`src/rtl/cbus_arbiter.sv`:
```
// Round-robin arbiter granting one of NUM_REQ cache-bus requesters ownership of the
// shared memory bus for a whole burst; request/response paths are pure muxes.

package cbus_pkg;

  typedef struct packed {
    logic        valid;
    logic        is_write;
    logic [1:0]  size;
    logic [31:0] addr;
    logic [3:0]  strobe;
    logic [31:0] data;
    logic [7:0]  len;
  } cbus_req_t;

  typedef struct packed {
    logic        ready;
    logic        last;
    logic [31:0] data;
  } cbus_resp_t;

endpackage

module cbus_arbiter
  import cbus_pkg::*;
#(
  parameter int NUM_REQ = 2,
  localparam int IDX_W  = $clog2(NUM_REQ)
) (
  input  logic             clk,
  input  logic             reset,
  input  cbus_req_t        ireqs     [NUM_REQ],
  output cbus_resp_t       iresps    [NUM_REQ],
  output cbus_req_t        oreq,
  input  cbus_resp_t       oresp,
  output logic [IDX_W-1:0] grant_idx,
  output logic             busy
);

  typedef enum logic {
    S_IDLE = 1'b0,
    S_BUSY = 1'b1
  } state_t;

  state_t           r_state;
  logic [IDX_W-1:0] r_grant_idx;
  logic [IDX_W-1:0] r_rr_ptr;
  logic             r_busy;

  logic [NUM_REQ-1:0] w_valid;
  logic [NUM_REQ-1:0] w_cand_valid;
  logic [IDX_W-1:0]   w_cand_idx [NUM_REQ];
  logic [IDX_W-1:0]   w_pick_idx;
  logic               w_any_valid;
  logic               w_fwd;
  logic               w_release;

  // Forwarding is also gated by reset so nothing leaks out while reset is held.
  assign w_fwd     = (r_state == S_BUSY) && !reset;
  assign w_release = oresp.ready && oresp.last;

  // Candidate gi is the requester gi+1 places after the last owner, wrapping at NUM_REQ.
  for (genvar gi = 0; gi < NUM_REQ; gi++) begin : g_req
    logic [IDX_W:0] w_sum;

    assign w_valid[gi]      = ireqs[gi].valid;
    assign w_sum            = {1'b0, r_rr_ptr} + (IDX_W+1)'(gi + 1);
    assign w_cand_idx[gi]   = (w_sum >= (IDX_W+1)'(NUM_REQ))
                              ? IDX_W'(w_sum - (IDX_W+1)'(NUM_REQ))
                              : IDX_W'(w_sum);
    assign w_cand_valid[gi] = w_valid[w_cand_idx[gi]];
    assign iresps[gi]       = (w_fwd && (r_grant_idx == IDX_W'(gi))) ? oresp : '0;
  end

  assign w_any_valid = |w_valid;

  // Scan farthest-first so the nearest valid candidate overwrites the rest.
  always_comb begin
    w_pick_idx = '0;
    for (int j = NUM_REQ - 1; j >= 0; j--) begin
      if (w_cand_valid[j]) begin
        w_pick_idx = w_cand_idx[j];
      end
    end
  end

  assign oreq      = w_fwd ? ireqs[r_grant_idx] : '0;
  assign grant_idx = r_grant_idx;
  assign busy      = r_busy;

  always_ff @(posedge clk) begin
    if (reset) begin
      r_state     <= S_IDLE;
      r_rr_ptr    <= IDX_W'(NUM_REQ - 1);
      r_grant_idx <= '0;
      r_busy      <= 1'b0;
    end else begin
      case (r_state)
        S_IDLE: begin
          if (w_any_valid) begin
            r_state     <= S_BUSY;
            r_grant_idx <= w_pick_idx;
            r_busy      <= 1'b1;
          end
        end
        S_BUSY: begin
          // Held until the last beat, even if the owner drops valid mid-burst.
          if (w_release) begin
            r_state  <= S_IDLE;
            r_rr_ptr <= r_grant_idx;
            r_busy   <= 1'b0;
          end
        end
        default: begin
          r_state <= S_IDLE;
          r_busy  <= 1'b0;
        end
      endcase
    end
  end

endmodule

```
`config.mk`:
```
export PLATFORM = asap7
export DESIGN_NAME = cbus_arbiter
export DESIGN_NICKNAME = d
export VERILOG_FILES = /design/src/rtl/cbus_arbiter.sv
export SDC_FILE = /design/constraint.sdc
export NUM_CORES = 1
export LEC_CHECK = 0
export ABC_AREA = 0
export ABC_CLOCK_PERIOD_IN_PS = 430
export BUFFER_PORTS_ARGS = -buffer_cell BUFx2_ASAP7_75t_R
export CAP_MARGIN = 30
export CORE_ASPECT_RATIO = 2
export CORE_MARGIN = 2.5
export CORE_UTILIZATION = 31
export CORNER = TC
export DETAILED_ROUTE_END_ITERATION = 6
export PLACE_DENSITY = 0.95
export SLEW_MARGIN = 0
export SYNTH_ARGS = -nofsm -noshare
export SYNTH_HDL_FRONTEND = slang
export SYNTH_SLANG_ARGS = --single-unit
```
`constraint.sdc`:
```
# times in ps, capacitances in fF
create_clock -name clk -period 430 [get_ports clk]
set_input_delay 43 -clock clk [delete_from_list [all_inputs] [get_ports clk]]
set_output_delay 43 -clock clk [all_outputs]
set_load 2 [all_outputs]
```
==> impl_metrics.py, run 1 <==
metrics = {
    "setup_path": {
        "worstSetupPathDepth": 4,
        "r2r-start": "r_state",
        "cp.arrival_ps": 338,
        "cp-startpoint": "r_state",
        "max_stage_delay_ps": 77,
        "reg2reg_depth": 3,
        "required_ps": 387,
        "cp_cell_sequence": "INVx2, AND3x4, AO22x2, BUFx2",
        "cpMaxStageDelayCell": "AND3x4",
        "r2r_end": "grant_idx",
        "worst_setup_path_end_kind": "primary output",
        "critPathTopFamily": "simple AND/OR/NAND/NOR gates",
        "path_class": "flop to primary output",
        "cp-start-kind": "flop",
        "critical_path.max_fanout": 114,
        "crit_buf_inv": 2,
        "crit_end": "oreq[67]",
        "r2r_slack_ps": 282,
    },
    "sta": {
        "min_period_ps": 381,
        "clock.fmax_ghz": 2.62,
        "worst_slew_pin_slew_ps": 220,
        "worst_slack_ps": 48.9,
        "rsz0062_at_grt": "false",
        "min_period_over_period": 0.886,
        "maxSlewHeadroom": 0.314,
        "finalMaxSlewViolations": 0,
        "fin_skew_ps": 0.660,
        "finalSetupViolCount": 0,
        "setup_tns_ps": 0,
        "finalHoldViolations": 0,
    },
    "floorplanning": {
        "dieHeight_um": 17.1,
        "io-pin-count": 346,
        "die_area_um2": 190,
        "fp.coreArea_um2": 71.2,
        "start_util": 0.321,
        "rows": 44,
        "die_x_um": 11.1,
    },
    "drt": {
        "routed_via_density": 5.95,
        "ant_nets": 0,
        "routed_wl_mm": 1.81,
        "vias": 3614,
        "drc": 0,
        "drtIter0Drc": 97,
        "wl_per_cell_um": 2.99,
        "drt-pass1-iter-count": 4,
    },
    "synth": {
        "synth_ff_type": "DFFHQNx1",
        "yosysSeqAreaShare": 0.0511,
        "syn_area_per_cell_um2": 0.117,
        "yosysWarningCount": 1,
        "synthAdderAreaFrac": 0,
        "synth-compound-area-share": 0.510,
        "synthTopCellsByArea": "AO22x1 31%, AND2x2 26%, AO22x2 17%",
        "synth_cell_type_count": 19,
        "syn_nets": 391,
        "async_flop_share": 0,
        "synth-xor-area-share": 0,
        "synth-simple-area-share": 0.302,
        "synth_comb_area_leader": "compound AO/OA/AOI/OAI gates",
        "ys_ff_latch": 4,
        "yosysMostFrequentCell": "AND2x2",
        "ys_top_cells_by_count": "68 x AND2x2, 54 x AO22x1, 26 x AO22x2, 10 x BUFx2",
        "synth_cells": 195,
        "syn-cell-area_um2": 22.8,
        "synth_top_area_share": 0.310,
        "yosysTopAreaCell": "AO22x1",
    },
    "finish": {
        "antenna_cells": 0,
        "final_nets": 717,
        "final_cell_area_um2": 48.0,
        "drive_gt1_frac": 0.871,
        "syn2layout_area_growth_pct": 110,
    },
    "placed_design": {
        "placed_area_um2": 47.7,
        "gp_congestion": 0.607,
        "dp.final_hpwl_mm": 1.67,
        "place_ws_ps": 120,
        "io_buffers": 345,
    },
    "min_path": {
        "hold_path.class": "input pin to flop",
        "worstHoldStart": "reset",
    },
    "cts": {
        "cts_made_buffers": 3,
        "cts_tree": "done",
        "ctsHoldBuffers": 0,
        "clock_latency_ps": 44,
        "clk_root_buffer_cell": "BUFx4",
        "clk_pin_slew_ps": 10,
        "clockBufferDepth": 2,
        "cts_htree_levels": 1,
        "ctsResizeCount": 0,
        "cts_setup_buffers": 0,
        "cts_num_sinks": 4,
    },
    "power": {
        "p_per_area_nw_per_um2": 2430,
        "leakage_uw": 0.0508,
        "ir_worst_vdd_v": 0.000630,
    },
    "grt": {
        "grt_pass1_wl_mm": 2.49,
        "globalRouteOverflowTotal": 0,
        "grt_max_degree": 115,
        "grt_pass1_vias": 3693,
        "grtUsageTotal": 0.109,
    },
    "run_status": {
        "status": "complete, no violations",
    },
    "flow_run": {
        "cap_violations": 0,
    },
}
-- registers in the layout, indices dropped and copies added (netlist names) --
register / count
r_state: 1
grant_idx: 1
r_rr_ptr: 1
busy: 1
-- worst register-to-register path, stage delays in order (launching register included) --
cell	delay, ps
DFFHQNx1	68
INVx2	23
OA21x2	26
OA21x2	20
-- cell families (layout without fill, tap and decap cells) --
family | Yosys count | after routing
compound gates | 86 | 86
simple gates | 76 | 76
buf+inv | 29 | 353
flops | 4 | 4
-- worst min path at each step --
| stage | slack [ps] | cells after the start | end |
|---|---|---|---|
| 6_report | 20 | 2 | busy |
| 5_1_grt | 20 | 2 | busy |
| 4_1_cts | 19 | 2 | r_state |
| 3_5_place_dp | 59 | 1 | busy |
| 3_3_place_gp | 59 | 1 | busy |
| 2_1_floorplan | 39 | 1 | busy |
-- routing by layer --
layer  part of all wire  GRT usage  up-vias  routed length [µm]
M3                 0.32      0.157      489                 573
M4                 0.35      0.197      125                 636
M7                    0          0        -                   0
M2                 0.24      0.147     1623                 430
M6                    0          0        0                   0
M1                    -          -     1377                   -
M5                0.095     0.0601        0                 173
-- per-stage QoR --
stage	hold slack, ps	std cells	power [µW]	utilization
final	19.8	607	117	0.674
after floorplan	38.7	195	51.3	-
after detailed placement	59.1	604	100	0.670
after global routing	19.9	607	121	0.674
after CTS	19.0	607	117	0.674
after global placement	58.5	604	98.9	0.670
-- placed cells by master, fill, tap and decap left out --
| cell | count |
|---|---|
| NAND2x1 | 2 |
| AO22x2 | 26 |
| DFFHQNx1 | 4 |
| BUFx4 | 3 |
| NOR2x1 | 2 |
| AND2x2 | 68 |
| OR2x2 | 1 |
| OA211x2 | 1 |
| AOI211x1 | 2 |
| AND3x4 | 2 |
| INVx1 | 2 |
| INVx3 | 2 |
| OA21x2 | 3 |
| INVx2 | 1 |
| OR4x1 | 1 |
| AO22x1 | 54 |
| BUFx2 | 345 |
-- area by class of cell --
| type | count | area [µm²] |
|---|---|---|
| flip-flops and latches | 4 | 1.17 |
| clock buffers | 3 | 0.306 |
| multi-input cells | 162 | 18.5 |
| well taps | 88 | 2.57 |
| fillers | 353 | 23.2 |
| repair buffers | 345 | 25.2 |
| inverters | 5 | 0.292 |
-- power by group --
part           internal (µW)  leakage (µW)  switching (µW)
clock                   12.4      0.000358            4.23
sequential              12.1      0.000898           0.861
combinational           50.3        0.0496            36.7
No activity file was read; power rests on OpenSTA's default activity.
==> run 2, diff against run 1 <==
--- a/config.mk
+++ b/config.mk
@@ -5,13 +5,13 @@
 export SDC_FILE = /design/constraint.sdc
 export NUM_CORES = 1
 export LEC_CHECK = 0
-export ABC_AREA = 0
+export ABC_AREA = 1
 export ABC_CLOCK_PERIOD_IN_PS = 430
 export BUFFER_PORTS_ARGS = -buffer_cell BUFx2_ASAP7_75t_R
 export CAP_MARGIN = 30
 export CORE_ASPECT_RATIO = 2
 export CORE_MARGIN = 2.5
-export CORE_UTILIZATION = 31
+export CORE_UTILIZATION = 41
 export CORNER = TC
 export DETAILED_ROUTE_END_ITERATION = 6
 export PLACE_DENSITY = 0.95
==> run 2 against run 1 <==
Compared with the run above:
- routed wire length grew 17%
- first-iteration DRC count grew to 2.5 times the previous value
- synthesized cell count grew 91%
- largest power group unchanged
==> impl_metrics.py, run 2 <==
metrics = {
    "drt": {
        "drt-m2-wl_um": 555,
        "drtIter0Drc": 244,
        "wl_m4_um": 456,
        "drc": 0,
        "ant_nets": 0,
        "vias": 4817,
        "drt-pass1-iter-count": 4,
        "wl_per_cell_um": 2.69,
        "routed_via_density": 6.11,
        "wl_m3_um": 761,
        "routed_wl_mm": 2.12,
    },
    "synth": {
        "synth_top_area_share": 0.346,
        "synth_cells": 373,
        "synth-simple-area-share": 0.623,
        "yosysSeqAreaShare": 0.0286,
        "syn-cell-area_um2": 40.8,
        "ys_ff_latch": 4,
        "synthAdderAreaFrac": 0,
        "syn_area_per_cell_um2": 0.109,
        "syn_nets": 569,
        "async_flop_share": 0,
        "synth_cell_type_count": 19,
        "yosysMostFrequentCell": "AND2x2",
        "synth-xor-area-share": 0,
        "yosysTopAreaCell": "AND2x2",
        "synth-compound-area-share": 0.222,
        "synth_comb_area_leader": "simple AND/OR/NAND/NOR gates",
        "yosysWarningCount": 1,
        "synth_ff_type": "DFFHQNx1",
        "synthTopCellsByArea": "AND2x2 35%, OA21x2 20%, AND3x4 20%",
        "ys_top_cells_by_count": "161 x AND2x2, 81 x OA21x2, 40 x AND3x4, 28 x AND3x1, 16 x BUFx2",
    },
    "finish": {
        "final_util": 0.679,
        "drive_gt1_frac": 0.932,
        "fillerInstances": 477,
        "layout_common_cells": "346 x BUFx2, 161 x AND2x2, 81 x OA21x2",
        "syn2layout_area_growth_pct": 59.8,
        "final_common_cell": "BUFx2",
        "final_nets": 884,
        "stdcell_count": 789,
        "antenna_cells": 0,
    },
    "setup_path": {
        "critPathTopFamily": "buffers and inverters",
        "max_stage_delay_ps": 66,
        "crit_buf_inv": 3,
        "cp-start-kind": "flop",
        "cp.arrival_ps": 303,
        "critical_path.max_fanout": 53,
        "worst_setup_path_end_kind": "primary output",
        "r2r-start": "grant_idx",
        "reg2reg_depth": 3,
        "worstSetupPathDepth": 5,
        "cpMaxStageDelayCell": "DFFHQNx2",
        "required_ps": 387,
        "cp_cell_sequence": "INVx3, BUFx6f, AND2x2, OA21x2, BUFx2",
        "cp-startpoint": "grant_idx",
        "path_class": "flop to primary output",
    },
    "floorplanning": {
        "fp.coreArea_um2": 95.9,
        "start_util": 0.425,
        "die_area_um2": 230,
        "rows": 51,
        "io-pin-count": 346,
        "dieHeight_um": 19.1,
        "die_x_um": 12.0,
    },
    "sta": {
        "clock.fmax_ghz": 2.89,
        "worst_slack_ps": 83.8,
        "finalMaxSlewViolations": 0,
        "worst_slew_pin_slew_ps": 136,
        "finalHoldViolations": 0,
        "min_period_ps": 346,
        "setup_tns_ps": 0,
        "fin_skew_ps": 1.19,
        "maxSlewHeadroom": 0.575,
        "min_period_over_period": 0.805,
        "rsz0062_at_grt": "false",
        "finalSetupViolCount": 0,
    },
    "cts": {
        "cts_htree_levels": 1,
        "cts_tree": "done",
        "clk_root_buffer_cell": "BUFx4",
        "ctsResizeCount": 0,
        "clk_pin_slew_ps": 11,
        "cts_made_buffers": 3,
        "clockBufferDepth": 2,
        "cts_num_sinks": 4,
        "clock_latency_ps": 45,
        "ctsHoldBuffers": 0,
        "cts_setup_buffers": 0,
    },
    "min_path": {
        "worstHoldStart": "reset",
        "hold_depth": 2,
        "hold_path.class": "input pin to flop",
    },
    "grt": {
        "grtUsageTotal": 0.105,
        "grt_max_degree": 115,
        "globalRouteOverflowTotal": 0,
        "grt_pass1_vias": 4767,
        "grt_pass1_wl_mm": 2.98,
    },
    "power": {
        "clkPwrFrac": 0.124,
        "p_int_uw": 100,
        "ir_worst_vdd_v": 0.000796,
        "comb_power_share": 0.796,
        "p_sw_uw": 62.8,
        "leakage_uw": 0.0744,
        "seq_power_share": 0.080,
        "switching_share": 0.385,
        "p_per_area_nw_per_um2": 2500,
    },
    "placed_design": {
        "place_ws_ps": 137,
        "io_buffers": 345,
        "dp.cells": 785,
        "gp_congestion": 0.645,
        "dp.final_hpwl_mm": 1.89,
    },
    "flow_run": {
        "cap_violations": 0,
    },
    "run_status": {
        "status": "complete, no violations",
    },
}
==> run 2: cell count changes after synthesis, moves of 5 or more <==
cell,change
AO22x1,-54
OA21x2,+78
BUFx4f,-5
AND3x1,+28
AND3x4,+38
BUFx6f,+6
AND2x2,+93
AO22x2,-26
BUFx3,+7
BUFx2,+6
==> run 2: power groups by stage <==
stage	clock network (µW)	logic, µW	registers (µW)
floorplan	0	84.2	13.3
global placement	0	128	13.3
detailed placement	0	130	13.3
CTS	20.3	130	13.1
global route	21.1	135	13.1
finish	20.3	130	13.1
==> run 2: path summary, 6_finish.rpt <==
path | to | slack (ps)
worst max-delay path | oreq[2] | 84
worst min-delay path | r_state | 20
worst max register to register | grant_idx | 256
worst min register to register | r_rr_ptr | 66
==> run 2: per-stage QoR <==
stage,hold WS (ps),power (µW),cell area (µm²)
4_1_cts,19.5,164,65.1
2_1_floorplan,54.5,97.5,40.8
3_3_place_gp,60.0,141,64.7
3_5_place_dp,61.2,143,64.7
6_report,20.4,163,65.1
5_1_grt,21.8,170,65.1
==> run 2: kinds of logic (layout without fill, tap and decap cells) <==
kind of cell	after synthesis	after routing
and+or+nand+nor	236	236
buffers and inverters	45	359
AOI/OAI and AO/OA	88	88
DFF	4	4
==> run 2: area by class of cell <==
cell class              instances  area [µm²]  area share
clock buffers                   4       0.379     0.00582
multi-input cells             324        34.4       0.529
repair buffers                351        26.0       0.399
flip-flops and latches          4        1.18      0.0181
well taps                     102        2.97      0.0457
inverters                       4       0.204     0.00313
==> run 2: layer usage <==
layer,up-vias,share of wire,global-route usage
M7,-,0,0
M6,2,0,0
M5,2,0.16,0.0928
M4,217,0.22,0.112
M3,498,0.36,0.167
M2,2240,0.26,0.158
M1,1858,-,-
==> run 3, diff against run 2 <==
--- a/config.mk
+++ b/config.mk
@@ -6,15 +6,15 @@
 export NUM_CORES = 1
 export LEC_CHECK = 0
 export ABC_AREA = 1
-export ABC_CLOCK_PERIOD_IN_PS = 430
+export ABC_CLOCK_PERIOD_IN_PS = 300
 export BUFFER_PORTS_ARGS = -buffer_cell BUFx2_ASAP7_75t_R
 export CAP_MARGIN = 30
 export CORE_ASPECT_RATIO = 2
 export CORE_MARGIN = 2.5
-export CORE_UTILIZATION = 41
+export CORE_UTILIZATION = 34
 export CORNER = TC
 export DETAILED_ROUTE_END_ITERATION = 6
-export PLACE_DENSITY = 0.95
+export PLACE_DENSITY = 0.87
 export SLEW_MARGIN = 0
 export SYNTH_ARGS = -nofsm -noshare
 export SYNTH_HDL_FRONTEND = slang
==> constraint.sdc (replaced) <==
# times in ps, capacitances in fF
create_clock -name clk -period 300 [get_ports clk]
set_input_delay 30 -clock clk [delete_from_list [all_inputs] [get_ports clk]]
set_output_delay 30 -clock clk [all_outputs]
set_load 2 [all_outputs]
==> run 3 against run 2 <==
Compared with the run above:
- design area up 2.6%
- combinational power is 47% higher
- register-to-register slack lost 130 ps
- via count decreased by 3.9%
- critical path depth is 1 lower
- first-iteration DRC count shrank 50%
- sequential power is 44% higher
- clock-buffer cell count unchanged
- clock skew is 0.26 ps higher
- global-route usage decreased by 1.7 points
- largest power group unchanged
==> impl_metrics.py, run 3 (synthesis results as in run 2) <==
metrics = {
    "cts": {
        "clk_root_buffer_cell": "BUFx4",
        "clk_pin_slew_ps": 10,
        "ctsHoldBuffers": 0,
        "clockBufferDepth": 2,
        "cts_num_sinks": 4,
        "cts_htree_levels": 1,
        "cts_tree": "done",
        "clock_latency_ps": 45,
        "cts_made_buffers": 3,
    },
    "sta": {
        "rsz0062_at_grt": "false",
        "clock.fmax_ghz": 3.38,
        "fin_skew_ps": 1.45,
        "finalMaxSlewViolations": 0,
        "worst_slack_ps": 4.22,
        "finalSetupViolCount": 0,
        "setup_tns_ps": 0,
        "finalHoldViolations": 0,
        "hold-worst-slack_ps": 8.53,
        "min_period_over_period": 0.986,
        "worst_slew_pin_slew_ps": 89.7,
        "min_period_ps": 296,
        "maxSlewHeadroom": 0.720,
    },
    "setup_path": {
        "cp.arrival_ps": 266,
        "worst_setup_path_end_kind": "primary output",
        "reg2reg_depth": 4,
        "r2r_end": "grant_idx",
        "r2r_slack_ps": 128,
        "path_class": "flop to primary output",
        "r2r-start": "grant_idx",
        "cp-startpoint": "grant_idx",
        "crit_end": "oreq[71]",
        "critical_path.max_fanout": 114,
        "cp-start-kind": "flop",
        "required_ps": 270,
    },
    "drt": {
        "drc": 0,
        "ant_nets": 0,
        "vias": 4628,
        "routed_wl_mm": 2.04,
        "drtIter0Drc": 123,
        "wl_per_cell_um": 2.53,
        "routed_via_density": 5.75,
        "drt-pass1-iter-count": 4,
    },
    "power": {
        "leakage_uw": 0.0775,
        "p_per_area_nw_per_um2": 3570,
        "ir_worst_vdd_v": 0.00111,
        "finalPower_uw": 238,
    },
    "min_path": {
        "hold_path.class": "input pin to flop",
        "hold_depth": 2,
        "worstHoldStart": "reset",
    },
    "finish": {
        "final_nets": 890,
        "antenna_cells": 0,
        "drive_gt1_frac": 0.934,
        "layout_common_cells": "346 x BUFx2, 159 x AND2x2, 81 x OA21x2",
        "syn2layout_area_growth_pct": 64.0,
        "ff_latch_area_um2": 1.20,
        "stdcell_count": 805,
        "final_common_cell": "BUFx2",
        "fillerInstances": 612,
        "multi_input_area_um2": 34.5,
    },
    "grt": {
        "grt.busiest_layer": "M3",
        "use_m4": 0.122,
        "grt_pass1_vias": 4562,
        "grt_max_degree": 115,
        "grt_pass1_wl_mm": 2.83,
        "grtUsagem3": 0.144,
        "grt.m2_usage": 0.115,
        "grtUsageTotal": 0.0879,
        "globalRouteOverflowTotal": 0,
    },
    "floorplanning": {
        "die_area_um2": 261,
        "dieHeight_um": 20.5,
        "fp.coreArea_um2": 116,
        "start_util": 0.351,
        "die_x_um": 12.7,
        "rows": 56,
        "io-pin-count": 346,
    },
    "run_status": {
        "status": "complete, no violations",
    },
    "placed_design": {
        "dp.cells": 797,
        "dp.final_hpwl_mm": 1.83,
        "place_ws_ps": 36.0,
        "io_buffers": 345,
        "gp_congestion": 0.567,
    },
    "flow_run": {
        "cap_violations": 0,
    },
}
## run 3: cell types whose count changed in the layout (fill, tap and decap cells not counted), sizes merged
cell  before  now
BUF      355  360
INV        4    5
## run 3: metal layers
layer / part of all wire / up-vias / routed length, µm
M7: 0 / - / 0
M6: 0 / 0 / 0
M5: 0.15 / 0 / 300
M4: 0.27 / 170 / 542
M3: 0.36 / 454 / 739
M2: 0.22 / 2134 / 458
M1: - / 1870 / -
## run 3: layout make-up
type	count	share of cell area
multi-input cells	324	0.517
flip-flops and latches	4	0.0179
repair buffers	356	0.406
well taps	112	0.0489
clock buffers	4	0.00567
repair inverters	1	0.00131
inverters	4	0.00371
## run 3: how the worst min path moves through the flow
| stage | end | slack [ps] |
|---|---|---|
| after global routing | grant_idx | 10 |
| final | grant_idx | 9 |
| after global placement | grant_idx | 47 |
| after floorplan | grant_idx | 42 |
| after detailed placement | grant_idx | 48 |
| after CTS | grant_idx | 8 |
## run 3: metrics by stage
step	instance area, µm²	util
6_report	66.8	0.576
3_3_place_gp	65.6	0.566
4_1_cts	66.0	0.570
2_1_floorplan	40.8	-
5_1_grt	66.8	0.576
3_5_place_dp	65.6	0.566
## run 3: repair_timing
item	in CTS	in global routing
gates cloned	0	1
setup buffers	0	3
endpoints found under the hold margin	0	0
setup endpoints to repair	68	97
gates resized for setup	6	10
pin swaps	0	1
## run 3: report_power, final
group	switching [µW]	internal, µW	total, µW
clock network	7.44	21.0	28.4
registers	1.39	17.4	18.8
logic	80.7	110	191
total	89.6	149	238
## run 3: worst max-delay path, stage by stage, from the launching register on
cell	delay, ps
DFFHQNx2	76
BUFx24	47
AND2x2	37
OA21x2	24
BUFx2	22
